`src/rtl/demux12_4bit_buf.sv`:
```
// -----------------------------------------------------------------------------
// demux12_4bit_buf
//
// Registered 1-to-2 demultiplexer with a small FIFO on each output channel.
// One valid/ready input stream carries a word plus a select bit. The select
// bit steers the word into the FIFO of channel 0 or channel 1. Each channel
// drains independently, so a stalled consumer only holds back words that are
// headed for its own channel.
//
// Parameters
//   WIDTH : data word width in bits
//   DEPTH : FIFO entries per channel (power of two, >= 2)
//   CNT_W : width of the per-channel accepted-word counters (wrap, no saturation)
//
// Ports
//   clk        : rising-edge clock
//   rst_n      : asynchronous active-low reset; clears FIFOs, pointers, counters
//   in_data    : word to route
//   in_sel     : destination channel (0 or 1)
//   in_valid   : in_data/in_sel are valid
//   in_ready   : destination FIFO is not full (combinational from in_sel)
//   out0_data  : head word of channel 0 FIFO (driven from storage only)
//   out0_valid : channel 0 FIFO not empty
//   out0_ready : channel 0 consumer takes the head word
//   out1_data  : head word of channel 1 FIFO
//   out1_valid : channel 1 FIFO not empty
//   out1_ready : channel 1 consumer takes the head word
//   cnt0       : words accepted into channel 0 (modulo 2^CNT_W)
//   cnt1       : words accepted into channel 1 (modulo 2^CNT_W)
// -----------------------------------------------------------------------------
module demux12_4bit_buf #(
    parameter int WIDTH = 4,
    parameter int DEPTH = 2,
    parameter int CNT_W = 8
) (
    input  logic             clk,
    input  logic             rst_n,
    input  logic [WIDTH-1:0] in_data,
    input  logic             in_sel,
    input  logic             in_valid,
    output logic             in_ready,
    output logic [WIDTH-1:0] out0_data,
    output logic             out0_valid,
    input  logic             out0_ready,
    output logic [WIDTH-1:0] out1_data,
    output logic             out1_valid,
    input  logic             out1_ready,
    output logic [CNT_W-1:0] cnt0,
    output logic [CNT_W-1:0] cnt1
);

    localparam int PTR_W = $clog2(DEPTH);
    localparam int OCC_W = PTR_W + 1;
    localparam int NCH   = 2;

    // Per-channel state, indexed by channel number.
    logic [WIDTH-1:0] mem_q    [NCH][DEPTH];
    logic [WIDTH-1:0] mem_d    [NCH][DEPTH];
    logic [PTR_W-1:0] wr_ptr_q [NCH];
    logic [PTR_W-1:0] wr_ptr_d [NCH];
    logic [PTR_W-1:0] rd_ptr_q [NCH];
    logic [PTR_W-1:0] rd_ptr_d [NCH];
    logic [OCC_W-1:0] occ_q    [NCH];
    logic [OCC_W-1:0] occ_d    [NCH];
    logic [CNT_W-1:0] cnt_q    [NCH];
    logic [CNT_W-1:0] cnt_d    [NCH];

    logic [NCH-1:0] full;
    logic [NCH-1:0] out_valid;
    logic [NCH-1:0] out_ready;
    logic [NCH-1:0] push;
    logic [NCH-1:0] pop;

    // -------------------------------------------------------------------------
    // Handshake decode.
    // Full is judged on the registered occupancy only, so a pop in the same
    // cycle never opens a slot for the incoming word: no pass-through path.
    // -------------------------------------------------------------------------
    always_comb begin
        // NOTE: every signal written here gets a value before any branch;
        // combinational blocks use blocking '=' so later lines see earlier results.
        full      = '0;
        out_valid = '0;
        push      = '0;
        pop       = '0;
        out_ready = {out1_ready, out0_ready};

        for (int ch = 0; ch < NCH; ch++) begin
            full[ch]      = (occ_q[ch] == OCC_W'(DEPTH));
            out_valid[ch] = (occ_q[ch] != '0);
        end

        in_ready = ~full[in_sel];

        for (int ch = 0; ch < NCH; ch++) begin
            // in_sel only matters when in_valid is high.
            push[ch] = in_valid & in_ready & (in_sel == 1'(ch));
            pop[ch]  = out_valid[ch] & out_ready[ch];
        end
    end

    // -------------------------------------------------------------------------
    // Next-state: storage write, pointer advance, occupancy and counters.
    // Pointers are PTR_W bits wide, so with DEPTH a power of two the +1
    // wraps modulo DEPTH on its own.
    // -------------------------------------------------------------------------
    always_comb begin
        mem_d    = mem_q;
        wr_ptr_d = wr_ptr_q;
        rd_ptr_d = rd_ptr_q;
        occ_d    = occ_q;
        cnt_d    = cnt_q;

        for (int ch = 0; ch < NCH; ch++) begin
            if (push[ch]) begin
                mem_d[ch][wr_ptr_q[ch]] = in_data;
                wr_ptr_d[ch]            = wr_ptr_q[ch] + PTR_W'(1);
                cnt_d[ch]               = cnt_q[ch] + CNT_W'(1);
            end
            if (pop[ch]) begin
                rd_ptr_d[ch] = rd_ptr_q[ch] + PTR_W'(1);
            end
            // Push and pop together leave occupancy unchanged.
            occ_d[ch] = occ_q[ch] + OCC_W'(push[ch]) - OCC_W'(pop[ch]);
        end
    end

    // -------------------------------------------------------------------------
    // State registers.
    // -------------------------------------------------------------------------
    always_ff @(posedge clk or negedge rst_n) begin
        if (!rst_n) begin
            for (int ch = 0; ch < NCH; ch++) begin
                // NOTE: storage is cleared too, so the head word reads 0 after
                // reset and no stale word survives a mid-transfer reset.
                for (int i = 0; i < DEPTH; i++) begin
                    mem_q[ch][i] <= '0;
                end
                wr_ptr_q[ch] <= '0;
                rd_ptr_q[ch] <= '0;
                occ_q[ch]    <= '0;
                cnt_q[ch]    <= '0;
            end
        end else begin
            mem_q    <= mem_d;
            wr_ptr_q <= wr_ptr_d;
            rd_ptr_q <= rd_ptr_d;
            occ_q    <= occ_d;
            cnt_q    <= cnt_d;
        end
    end

    // -------------------------------------------------------------------------
    // Outputs: head word comes straight from storage, never from in_data.
    // -------------------------------------------------------------------------
    assign out0_data  = mem_q[0][rd_ptr_q[0]];
    assign out1_data  = mem_q[1][rd_ptr_q[1]];
    assign out0_valid = out_valid[0];
    assign out1_valid = out_valid[1];
    assign cnt0       = cnt_q[0];
    assign cnt1       = cnt_q[1];

endmodule

```
`config.mk`:
```
export PLATFORM = ihp-sg13g2
export DESIGN_NAME = demux12_4bit_buf
export DESIGN_NICKNAME = d
export VERILOG_FILES = /design/src/rtl/demux12_4bit_buf.sv
export SDC_FILE = /design/constraint.sdc
export NUM_CORES = 1
export LEC_CHECK = 0
export ABC_AREA = 1
export BUFFER_PORTS_ARGS = -buffer_cell sg13g2_buf_2
export CORE_MARGIN = 20
export CORE_UTILIZATION = 55
export DETAILED_ROUTE_END_ITERATION = 16
export GPL_ROUTABILITY_DRIVEN = 0
export PLACE_DENSITY = 0.92
export SLEW_MARGIN = 20
export SYNTH_ARGS = -nofsm -noshare
export SYNTH_HDL_FRONTEND = slang
export SYNTH_SLANG_ARGS = --single-unit
```
`constraint.sdc`:
```
create_clock -name clk -period 1.91 [get_ports clk]
set_input_delay 0.573 -clock clk [delete_from_list [all_inputs] [get_ports clk]]
set_output_delay 0.573 -clock clk [all_outputs]
set_load 0.005 [all_outputs]
```
# ---- Yosys cells after proc, flatten, opt, wreduce, memory -nomap -nowiden
# Index checks and enable logic that the tools add are counted.
dict set report totals {
  regBits 40
  input_bits 10
  output_inout_bits 27
  word_cells 60
}
dict set report op_classes {
  addsub 10
  magnitude_cmp 7
  eq_ne 2
  mux 14
  n_bitwise 11
  n_reduce_logical 4
}
# op count
set ops {}
lappend ops {{2-to-1 mux 4 bit} 8}
lappend ops {{adder 8 x 1 -> 8 bit, second input constant} 2}
lappend ops {{bitwise mux 8 bit} 2}
lappend ops {{demux 4 bit (select 1 bit)} 2}
lappend ops {{>= comparator 2 bit, second input constant} 4}
lappend ops {{NOT 1 -> 2 bit} 4}
lappend ops {{bitwise AND 1 bit} 5}
lappend ops {{adder 1 bit, second input constant} 4}
lappend ops {{adder 2 x 1 -> 2 bit} 2}
lappend ops {{== test 2 bit, second input constant} 2}
lappend ops {{less-than comparator 2 x 1 -> 1 bit, second input constant} 2}
lappend ops {{nonzero test 2 bit} 2}
lappend ops {{subtractor 2 x 1 -> 2 bit} 2}
lappend ops {{logical AND 1 bit} 2}
lappend ops {{less-than comparator 1 x 2 -> 1 bit, second input constant} 1}
lappend ops {{2-to-1 mux 1 bit} 2}
lappend ops {{NOT 1 bit} 2}

# ---- Logic depth before layout (Yosys ltp)
# Gate-level depths: netlist of the first run.
dict set report depth {
  ltp_word 8
  depth_mapped 9
  depth_no_buf 9
}

# ---- Least setup slack after synthesis of the first run
# OpenSTA, ideal clock, no wires.
dict set report synth_path {
  path_kind {input -> output}
  startpoint {in in_sel}
  endpoint {out in_ready}
  arrival_ps 740
  t_required_ps 1337
  setup_slack_ps 597
  stages 2
  path_buffers 0
  path_cell_list {nand3_1 > nor2b_1}
}
dict set report synth_between {
  elab_chain_cells 3
}
# item line_no
set synth_lines {}
lappend synth_lines {{start, declared} 39} ;# input logic in_sel,
lappend synth_lines {{2-to-1 mux 1 bit (implied by the code) (2 in series)} 93} ;# in_ready = ~full[in_sel];
lappend synth_lines {{NOT 1 bit} 93}
lappend synth_lines {{end, declared} 41} ;# output logic in_ready,
# Every way passes these cells. The select of a mux whose other input is x is not followed.

# ---- Worst setup path in the final report of the first run
# Same ends and word-level chain as after synthesis.

==> results of run 1 <==
power groups by stage:
stage / sequential [mW] / clock [mW] / combinational [mW]
after floorplan: 1.80 / 0 / 0.485
after global placement: 1.83 / 0 / 0.749
after detailed placement: 1.85 / 0 / 0.794
after CTS: 1.84 / 0.351 / 0.797
after global routing: 1.86 / 0.383 / 0.876
final: 1.83 / 0.343 / 0.778
logic make-up (layout without fill, tap and decap cells):
family,after synthesis,in the layout,synth area share [%]
xor gates and xnor gates,22,22,9.77
AOI/OAI and AO/OA,22,22,6.11
and+or+nand+nor,64,64,16.0
buffers and inverters,18,67,3.72
muxes,8,8,4.44
DFF,40,40,60.0
per-stage QoR:
stage	utilization, %	instances
global route	68.0	223
finish	68.0	223
CTS	68.0	223
global placement	65.6	214
detailed placement	65.6	214
floorplan	-	174
critical path: stages:
cell     delay (ns)
buf_2          0.07
nand3_1        0.10
nor2b_1        0.09
buf_2          0.08
cell type report:
| type | count | area (sq um) | share of cell area (%) |
|---|---|---|---|
| Clock buffer | 9 | 131 | 3.49 |
| Sequential cell | 40 | 1960 | 52.3 |
| Multi-Input combinational cell | 116 | 1190 | 31.7 |
| Timing Repair Buffer | 42 | 374 | 9.97 |
| Inverter | 16 | 98.0 | 2.61 |
cell usage after synthesis, drive strengths merged:
library cell | instances | area (sq um)
inv | 16 | 98.0
nand3 | 5 | 45.4
buf | 2 | 23.6
nor2 | 22 | 167
o21ai | 8 | 72.6
dfrbpq | 40 | 1960
xor2 | 3 | 43.5
nand4 | 1 | 10.9
nor3 | 1 | 16.3
nand2 | 28 | 210
nand2b | 2 | 23.6
xnor2 | 19 | 276
a21oi | 14 | 127
mux2 | 8 | 145
nor2b | 5 | 49.0
per-layer routing:
layer,global-route usage [%],wire length [um],vias to the layer above
Metal1,-,-,687
Metal2,13.8,2820,537
Metal3,8.80,2310,6
Metal4,0,17,0
Metal5,0,0,-
path summary, 6_finish.rpt:
| path | slack, ns | cells after the start | from | end |
|---|---|---|---|---|
| min in group asynchronous | 0.57 | 1 | rst_n | occ_q[3]$_DFF_PN0_ |
| max in group asynchronous | 0.89 | 3 | rst_n | mem_q[7]$_DFFE_PN0P_ |
| hold / removal | 0.28 | 1 | cnt1[7]$_DFFE_PN0P_ | cnt1[7]$_DFFE_PN0P_ |
| setup / recovery | 0.42 | 4 | in_sel | in_ready |
| setup reg to reg | 0.69 | 7 | occ_q[2]$_DFF_PN0_ | mem_q[12]$_DFFE_PN0P_ |
| hold reg to reg | 0.28 | 1 | cnt1[7]$_DFFE_PN0P_ | cnt1[7]$_DFFE_PN0P_ |
flip-flops by register name, indices dropped and copies added (netlist names):
signal and count:
wr_ptr_q 2, occ_q 4, cnt1 8, rd_ptr_q 2, cnt0 8, mem_q 16
==> impl_metrics.json, run 1 <==
{
  "status": "completed",
  "maxCapViolations": 0,
  "dieArea_sq_um": 13700,
  "num_tap_cells": 0,
  "fp-row-count": 19,
  "grt_pass1_wl_um": 8270,
  "grt_pass1_vias": 1294,
  "fp.dieH_um": 117,
  "p_leak_nw": 132,
  "synth_nets": 184,
  "finalPower_mw": 2.95,
  "syn_to_final_growth_pct": 14.7,
  "max_freq_mhz": 671,
  "end_kind": "primary output",
  "critPathLaunchType": "input port",
  "min_path_type": "flip-flop to flip-flop",
  "path_max_fanout": 4,
  "peakVddDrop_v": 0.00345,
  "clock-sinks": 40,
  "grt_usage_pct": 5.50,
  "clockBufferDepth": 2,
  "layout_commonest_cell": "dfrbpq_1",
  "firstDrtPassIters": 4,
  "post-route-min-period_ns": 1.49,
  "coreArea_sq_um": 5520,
  "final_cell_mix": "dfrbpq_1, buf_2, nand2_1, nor2_1, xnor2_1",
  "drt_iter0_markers": 57,
  "skew_ns": 0.00337,
  "fp.dieW_um": 117,
  "setup_viol": 0,
  "clk_pin_slew_ns": 0.04,
  "fin_nets": 235,
  "setup_ws_ns": 0.420,
  "critPathArrivalTime_ns": 0.92,
  "cts-root-buf": "buf_4",
  "ctsHoldBuffers": 0,
  "n_fill_cell": 264,
  "io_buffers": 36,
  "critical_path_class": "input port to primary output",
  "overflow": 0,
  "dpl-instance-area_sq_um": 3620,
  "drv_slew": 0,
  "vias": 1230,
  "ys_ff_latch": 40,
  "synth_cell_types": 21,
  "avgSynthCellArea_sq_um": 18.8,
  "power.density_nw_per_um2": 788,
  "rsz0062_at_grt": "false",
  "finalHoldViolCount": 0,
  "clock_latency_ns": 0.22,
  "syn_inst": 174,
  "dp_slack_ns": 0.294,
  "post_drt_wl_per_cell_um": 23.1,
  "io_pins": 37,
  "stdcell_area_sq_um": 3750,
  "p_sw_share_pct": 24.0,
  "hpwl_um": 4170,
  "max-slew-margin-rel_pct": 86.7,
  "h-tree-depth": 3,
  "ant_nets": 0,
  "numCtsBuffers": 9,
  "drive_above_1_share_pct": 25.1,
  "cts_tree": "built",
  "pwr-share-comb_pct": 26.3,
  "cts_resized": 0,
  "ys_seq_area_share_pct": 60.0,
  "cellInternalPower_mw": 2.24,
  "drv_fanout": 0,
  "seq_power_share_pct": 62.0,
  "via_per_inst": 5.52,
  "wl_um": 5150,
  "finalCritPeriodShare_pct": 78.0,
  "whs_ns": 0.283,
  "drc_errors": 0,
  "yosys_warnings": 1,
  "crit_required_ns": 1.34,
  "grt_max_degree": 9,
  "worstMarginPinSlew_ns": 0.333,
  "antennaDiodeCount": 0,
  "synthesis.area_sq_um": 3270,
  "initial_utilization_pct": 59.2,
  "post-cts-setup-buffer-count": 0,
  "fin_setup_tns_ns": 0,
  "p_clk_share_pct": 11.6,
  "antenna_found_initial": 0,
  "switching_power_uw": 709
}
(Power assumes the default switching activity.)
==> run 2, diff against run 1 <==
- ABC_AREA: 1 -> 0
- CORE_UTILIZATION: 55 -> 54
- PLACE_DENSITY: 0.92 -> 0.91
- clock period: 1.91 -> 1.4 ns (I/O delays scaled with it)
==> impl_metrics.json, run 2 <==
{
  "clockBufferDepth": 2,
  "fp.dieW_um": 117,
  "hold_start": "cnt1[6]$_DFFE_PN0P_",
  "numCtsBuffers": 9,
  "path_max_fanout": 7,
  "synth_top_area_cell": "dfrbpq_1",
  "peakVddDrop_v": 0.00558,
  "netlist.area_leader.share_pct": 61.2,
  "coreArea_sq_um": 5520,
  "synthesis.area_sq_um": 3200,
  "critical_path_class": "flip-flop to primary output",
  "worstMarginPinSlew_ns": 0.235,
  "critPathArrivalTime_ns": 0.91,
  "grt_pass1_wl_um": 8040,
  "critPathMaxStageDelay_ns": 0.21,
  "drc_errors": 0,
  "post-cts-setup-buffer-count": 0,
  "io_pins": 37,
  "antennaDiodeCount": 0,
  "synth_compound_area_share_pct": 1.98,
  "ctsHoldBuffers": 0,
  "fin_setup_tns_ns": 0,
  "drt_iter0_markers": 34,
  "setup_viol": 0,
  "cts-root-buf": "buf_4",
  "p_leak_nw": 137,
  "clock_latency_ns": 0.22,
  "crit_family": "simple AND/OR/NAND/NOR gates",
  "syn_to_final_growth_pct": 15.6,
  "num_tap_cells": 0,
  "hpwl_um": 4110,
  "antenna_found_initial": 0,
  "post-route-min-period_ns": 1.33,
  "grt_pass1_vias": 1287,
  "skew_ns": 0.00242,
  "yosysMostFrequentCell": "dfrbpq_1",
  "firstDrtPassIters": 4,
  "clk_pin_slew_ns": 0.04,
  "utilization_pct": 67.1,
  "finalCritPeriodShare_pct": 94.7,
  "max_flop_register": "mem_q",
  "synth_cell_types": 22,
  "ff2ff_path_depth": 4,
  "wl_um": 5180,
  "avgSynthCellArea_sq_um": 23.4,
  "max_freq_mhz": 754,
  "crit_required_ns": 0.98,
  "synth_comb_area_leader": "multiplexers",
  "initial_utilization_pct": 58.0,
  "largest_reg_flops": 16,
  "drive_above_1_share_pct": 30.9,
  "synth.area.mux_share_pct": 13.6,
  "clock-sinks": 40,
  "critPathLaunchType": "flip-flop",
  "io_buffers": 36,
  "drv_slew": 0,
  "cts_tree": "built",
  "worst_path_max_delay_cell": "dfrbpq_1",
  "grt_usage_pct": 5.40,
  "h-tree-depth": 3,
  "finalHoldViolCount": 0,
  "overflow": 0,
  "post_drt_wl_per_cell_um": 27.5,
  "maxCapViolations": 0,
  "worst_r2r_endpoint": "cnt0[7]$_DFFE_PN0P_",
  "yosys_warnings": 1,
  "holdPathEnd": "cnt1[6]$_DFFE_PN0P_",
  "dieArea_sq_um": 13700,
  "status": "completed",
  "synth_xor_xnor_area_share_pct": 9.98,
  "ys_top_cells_by_count": "dfrbpq_1, mux2_1, xnor2_1",
  "grt_max_degree": 9,
  "synth-simple-area-share_pct": 12.9,
  "crit_buf_inv": 1,
  "fp.dieH_um": 117,
  "fp-row-count": 19,
  "end_kind": "primary output",
  "layout_commonest_cell": "dfrbpq_1",
  "synthTopCellsByArea": "dfrbpq_1, mux2_1, xnor2_1, xor2_1, nand2_1",
  "final_cell_mix": "dfrbpq_1, buf_2, mux2_1, xnor2_1",
  "crit_chain": "nor2b_2 -> nor2b_1 -> a21oi_1 -> buf_2",
  "fin_nets": 200,
  "ant_nets": 0,
  "via_per_inst": 6.06,
  "synth_nets": 147,
  "drv_fanout": 0,
  "vias": 1139,
  "cts_resized": 0,
  "power.density_nw_per_um2": 1040,
  "synth-main-ff-cell": "dfrbpq_1",
  "r2r-start": "cnt0[0]$_DFFE_PN0P_",
  "syn_inst": 137,
  "ys_seq_area_share_pct": 61.2,
  "hold_path_depth": 1,
  "r2r_setup_slack_ns": 0.44,
  "ys_ff_latch": 40,
  "min_path_type": "flip-flop to flip-flop",
  "rsz0062_at_grt": "false",
  "max-slew-margin-rel_pct": 90.6
}
==> run 2: routing by layer <==
| metal | track usage (%) | up-vias | wire length [um] |
|---|---|---|---|
| Metal5 | 0 | - | 0 |
| Metal4 | 0 | 0 | 52 |
| Metal3 | 9.52 | 9 | 2540 |
| Metal2 | 12.4 | 529 | 2590 |
| Metal1 | - | 601 | - |
==> run 2: through the flow <==
stage	power [mW]	setup WS, ns	std cells	hold WS [ns]	cell area [sq um]
floorplan	2.95	0.289	137	0.268	3200
global placement	3.34	0.175	179	0.270	3570
detailed placement	3.40	0.144	179	0.283	3570
CTS	3.87	0.0663	188	0.296	3700
global route	4.02	0.0225	188	0.313	3700
finish	3.84	0.0742	188	0.295	3700
==> run 2: kinds of logic (layout without fill, tap and decap cells) <==
family          count (synthesis)  in the layout
flops                          40             40
mux                            24             24
compound gates                  7              7
simple gates                   42             42
buf+inv                         2             53
xor+xnor                       22             22
==> run 2: how the worst max path moves through the flow <==
stage,startpoint,to,slack [ns],cells past startpoint
6_report,occ_q[3]$_DFF_PN0_,in_ready,0.07,4
5_1_grt,occ_q[3]$_DFF_PN0_,in_ready,0.02,4
4_1_cts,occ_q[3]$_DFF_PN0_,in_ready,0.07,4
3_5_place_dp,in_sel,mem_q[12]$_DFFE_PN0P_,0.14,5
3_3_place_gp,in_sel,mem_q[12]$_DFFE_PN0P_,0.17,5
2_1_floorplan,in_sel,mem_q[12]$_DFFE_PN0P_,0.29,4
==> run 2: cell type report <==
type                    instances  area, sq um
clock buffers                   9          131
fillers                       256         1810
inverters                       2         10.9
multi-input cells              95         1230
flip-flops and latches         40         1960
repair buffers                 42          370
==> run 2: report_power, final <==
| part | switching, mW | internal [mW] |
|---|---|---|
| clock network | 0.230 | 0.235 |
| registers | 0.274 | 2.21 |
| logic | 0.316 | 0.568 |
==> run 3, diff against run 2 <==
- CORE_ASPECT_RATIO: default -> 0.7
==> impl_metrics.json, run 3 (synthesis results as in run 2) <==
{
  "hold_start": "cnt1[4]$_DFFE_PN0P_",
  "dieArea_sq_um": 13800,
  "io_pins": 37,
  "via_per_inst": 6.22,
  "r2r_setup_slack_ns": 0.43,
  "max_freq_mhz": 767,
  "drv_slew": 0,
  "grt_pass1_wl_um": 8450,
  "fp.dieW_um": 132,
  "drt_iter0_markers": 74,
  "clock-sinks": 40,
  "cts-root-buf": "buf_4",
  "clk_pin_slew_ns": 0.04,
  "fp.dieH_um": 104,
  "rsz0062_at_grt": "false",
  "ctsHoldBuffers": 0,
  "fin_nets": 201,
  "syn_to_final_growth_pct": 15.9,
  "max-slew-margin-rel_pct": 91.1,
  "firstDrtPassIters": 4,
  "initial_utilization_pct": 57.7,
  "power.density_nw_per_um2": 1030,
  "p_clk_share_pct": 12.2,
  "path_max_fanout": 6,
  "grt_usage_pct": 5.70,
  "drc_errors": 0,
  "p_leak_nw": 136,
  "grt_pass1_vias": 1259,
  "clock_latency_ns": 0.22,
  "ff2ff_path_depth": 4,
  "antenna_found_initial": 0,
  "antennaDiodeCount": 0,
  "post_drt_wl_per_cell_um": 27.8,
  "worst_r2r_endpoint": "mem_q[1]$_DFFE_PN0P_",
  "worstMarginPinSlew_ns": 0.224,
  "p_sw_share_pct": 21.3,
  "max_flop_register": "mem_q",
  "post-route-min-period_ns": 1.30,
  "h-tree-depth": 3,
  "hpwl_um": 4160,
  "overflow": 0,
  "cts_tree": "built",
  "critical_path_class": "flip-flop to primary output",
  "grt_max_degree": 9,
  "coreArea_sq_um": 5540,
  "io_buffers": 36,
  "drv_fanout": 0,
  "fin_setup_tns_ns": 0,
  "min_path_type": "flip-flop to flip-flop",
  "drive_above_1_share_pct": 30.7,
  "maxCapViolations": 0,
  "layout_commonest_cell": "dfrbpq_1",
  "numCtsBuffers": 9,
  "clockBufferDepth": 2,
  "holdPathEnd": "cnt1[4]$_DFFE_PN0P_",
  "switching_power_uw": 818,
  "crit_required_ns": 0.98,
  "final_cell_mix": "dfrbpq_1, buf_2, mux2_1, xnor2_1",
  "finalHoldViolCount": 0,
  "skew_ns": 0.00363,
  "end_kind": "primary output",
  "finalPower_mw": 3.83,
  "status": "completed",
  "wl_um": 5260,
  "r2r-start": "occ_q[1]$_DFF_PN0_",
  "ant_nets": 0,
  "fp-row-count": 16,
  "peakVddDrop_v": 0.00483,
  "pwr-share-comb_pct": 23.1,
  "seq_power_share_pct": 64.7,
  "finalCritPeriodShare_pct": 93.1,
  "vias": 1176,
  "largest_reg_flops": 16,
  "critPathArrivalTime_ns": 0.88,
  "critPathLaunchType": "flip-flop",
  "cellInternalPower_mw": 3.02,
  "hold_path_depth": 1,
  "num_tap_cells": 0,
  "setup_viol": 0
}
==> run 3: worst max path at each step <==
stage                       start                     to  slack [ns]  cells after the start
4_1_cts        occ_q[3]$_DFF_PN0_               in_ready        0.07                      4
2_1_floorplan              in_sel  mem_q[12]$_DFFE_PN0P_        0.29                      4
5_1_grt        occ_q[3]$_DFF_PN0_               in_ready        0.02                      4
3_3_place_gp               in_sel  mem_q[13]$_DFFE_PN0P_        0.17                      5
3_5_place_dp               in_sel  mem_q[12]$_DFFE_PN0P_        0.13                      5
6_report       occ_q[3]$_DFF_PN0_               in_ready         0.1                      4
==> run 3: layout make-up <==
class | instances | area [sq um]
Clock buffer | 9 | 131
Fill cell | 265 | 1840
Inverter | 2 | 10.9
Multi-Input combinational cell | 95 | 1230
Sequential cell | 40 | 1960
Timing Repair Buffer | 43 | 377
==> run 3: metal layers <==
metal   routed length [um]  part of all wire, %  vias to the layer above  global-route usage (%)
Metal1                   -                    -                      607                       -
Metal2                2760                   52                      545                    15.0
Metal3                2370                   45                       20                    8.65
Metal5                  12                 0.23                        -                       0
Metal4                 121                  2.3                        4                       0
==> run 3: worst max-delay path: stages (launching register included) <==
cell and delay (ns):
dfrbpq_1 0.21, nor2b_2 0.19, nor2b_1 0.13, a21oi_1 0.04, buf_2 0.09
==> run 3: stage by stage <==
step | area [sq um] | hold WS [ns] | instances | setup WS (ns) | utilization, %
after floorplan | 3200 | 0.268 | 137 | 0.289 | -
after global placement | 3560 | 0.269 | 178 | 0.167 | 64.3
after detailed placement | 3560 | 0.283 | 178 | 0.130 | 64.3
after CTS | 3690 | 0.297 | 187 | 0.0653 | 66.6
after global routing | 3710 | 0.307 | 189 | 0.0171 | 66.9
final | 3710 | 0.290 | 189 | 0.0965 | 66.9
==> run 3: power by group through the flow <==
| stage | clock network (mW) | logic [mW] | registers, mW |
|---|---|---|---|
| floorplan | 0 | 0.518 | 2.43 |
| global placement | 0 | 0.870 | 2.47 |
| detailed placement | 0 | 0.905 | 2.50 |
| CTS | 0.477 | 0.908 | 2.49 |
| global route | 0.530 | 0.980 | 2.53 |
| finish | 0.469 | 0.887 | 2.48 |
==> run 3: what timing repair did <==
item,4_1_cts,5_1_grt
endpoints found under the setup margin,0,1
gates resized for setup,0,0
setup buffers,0,2
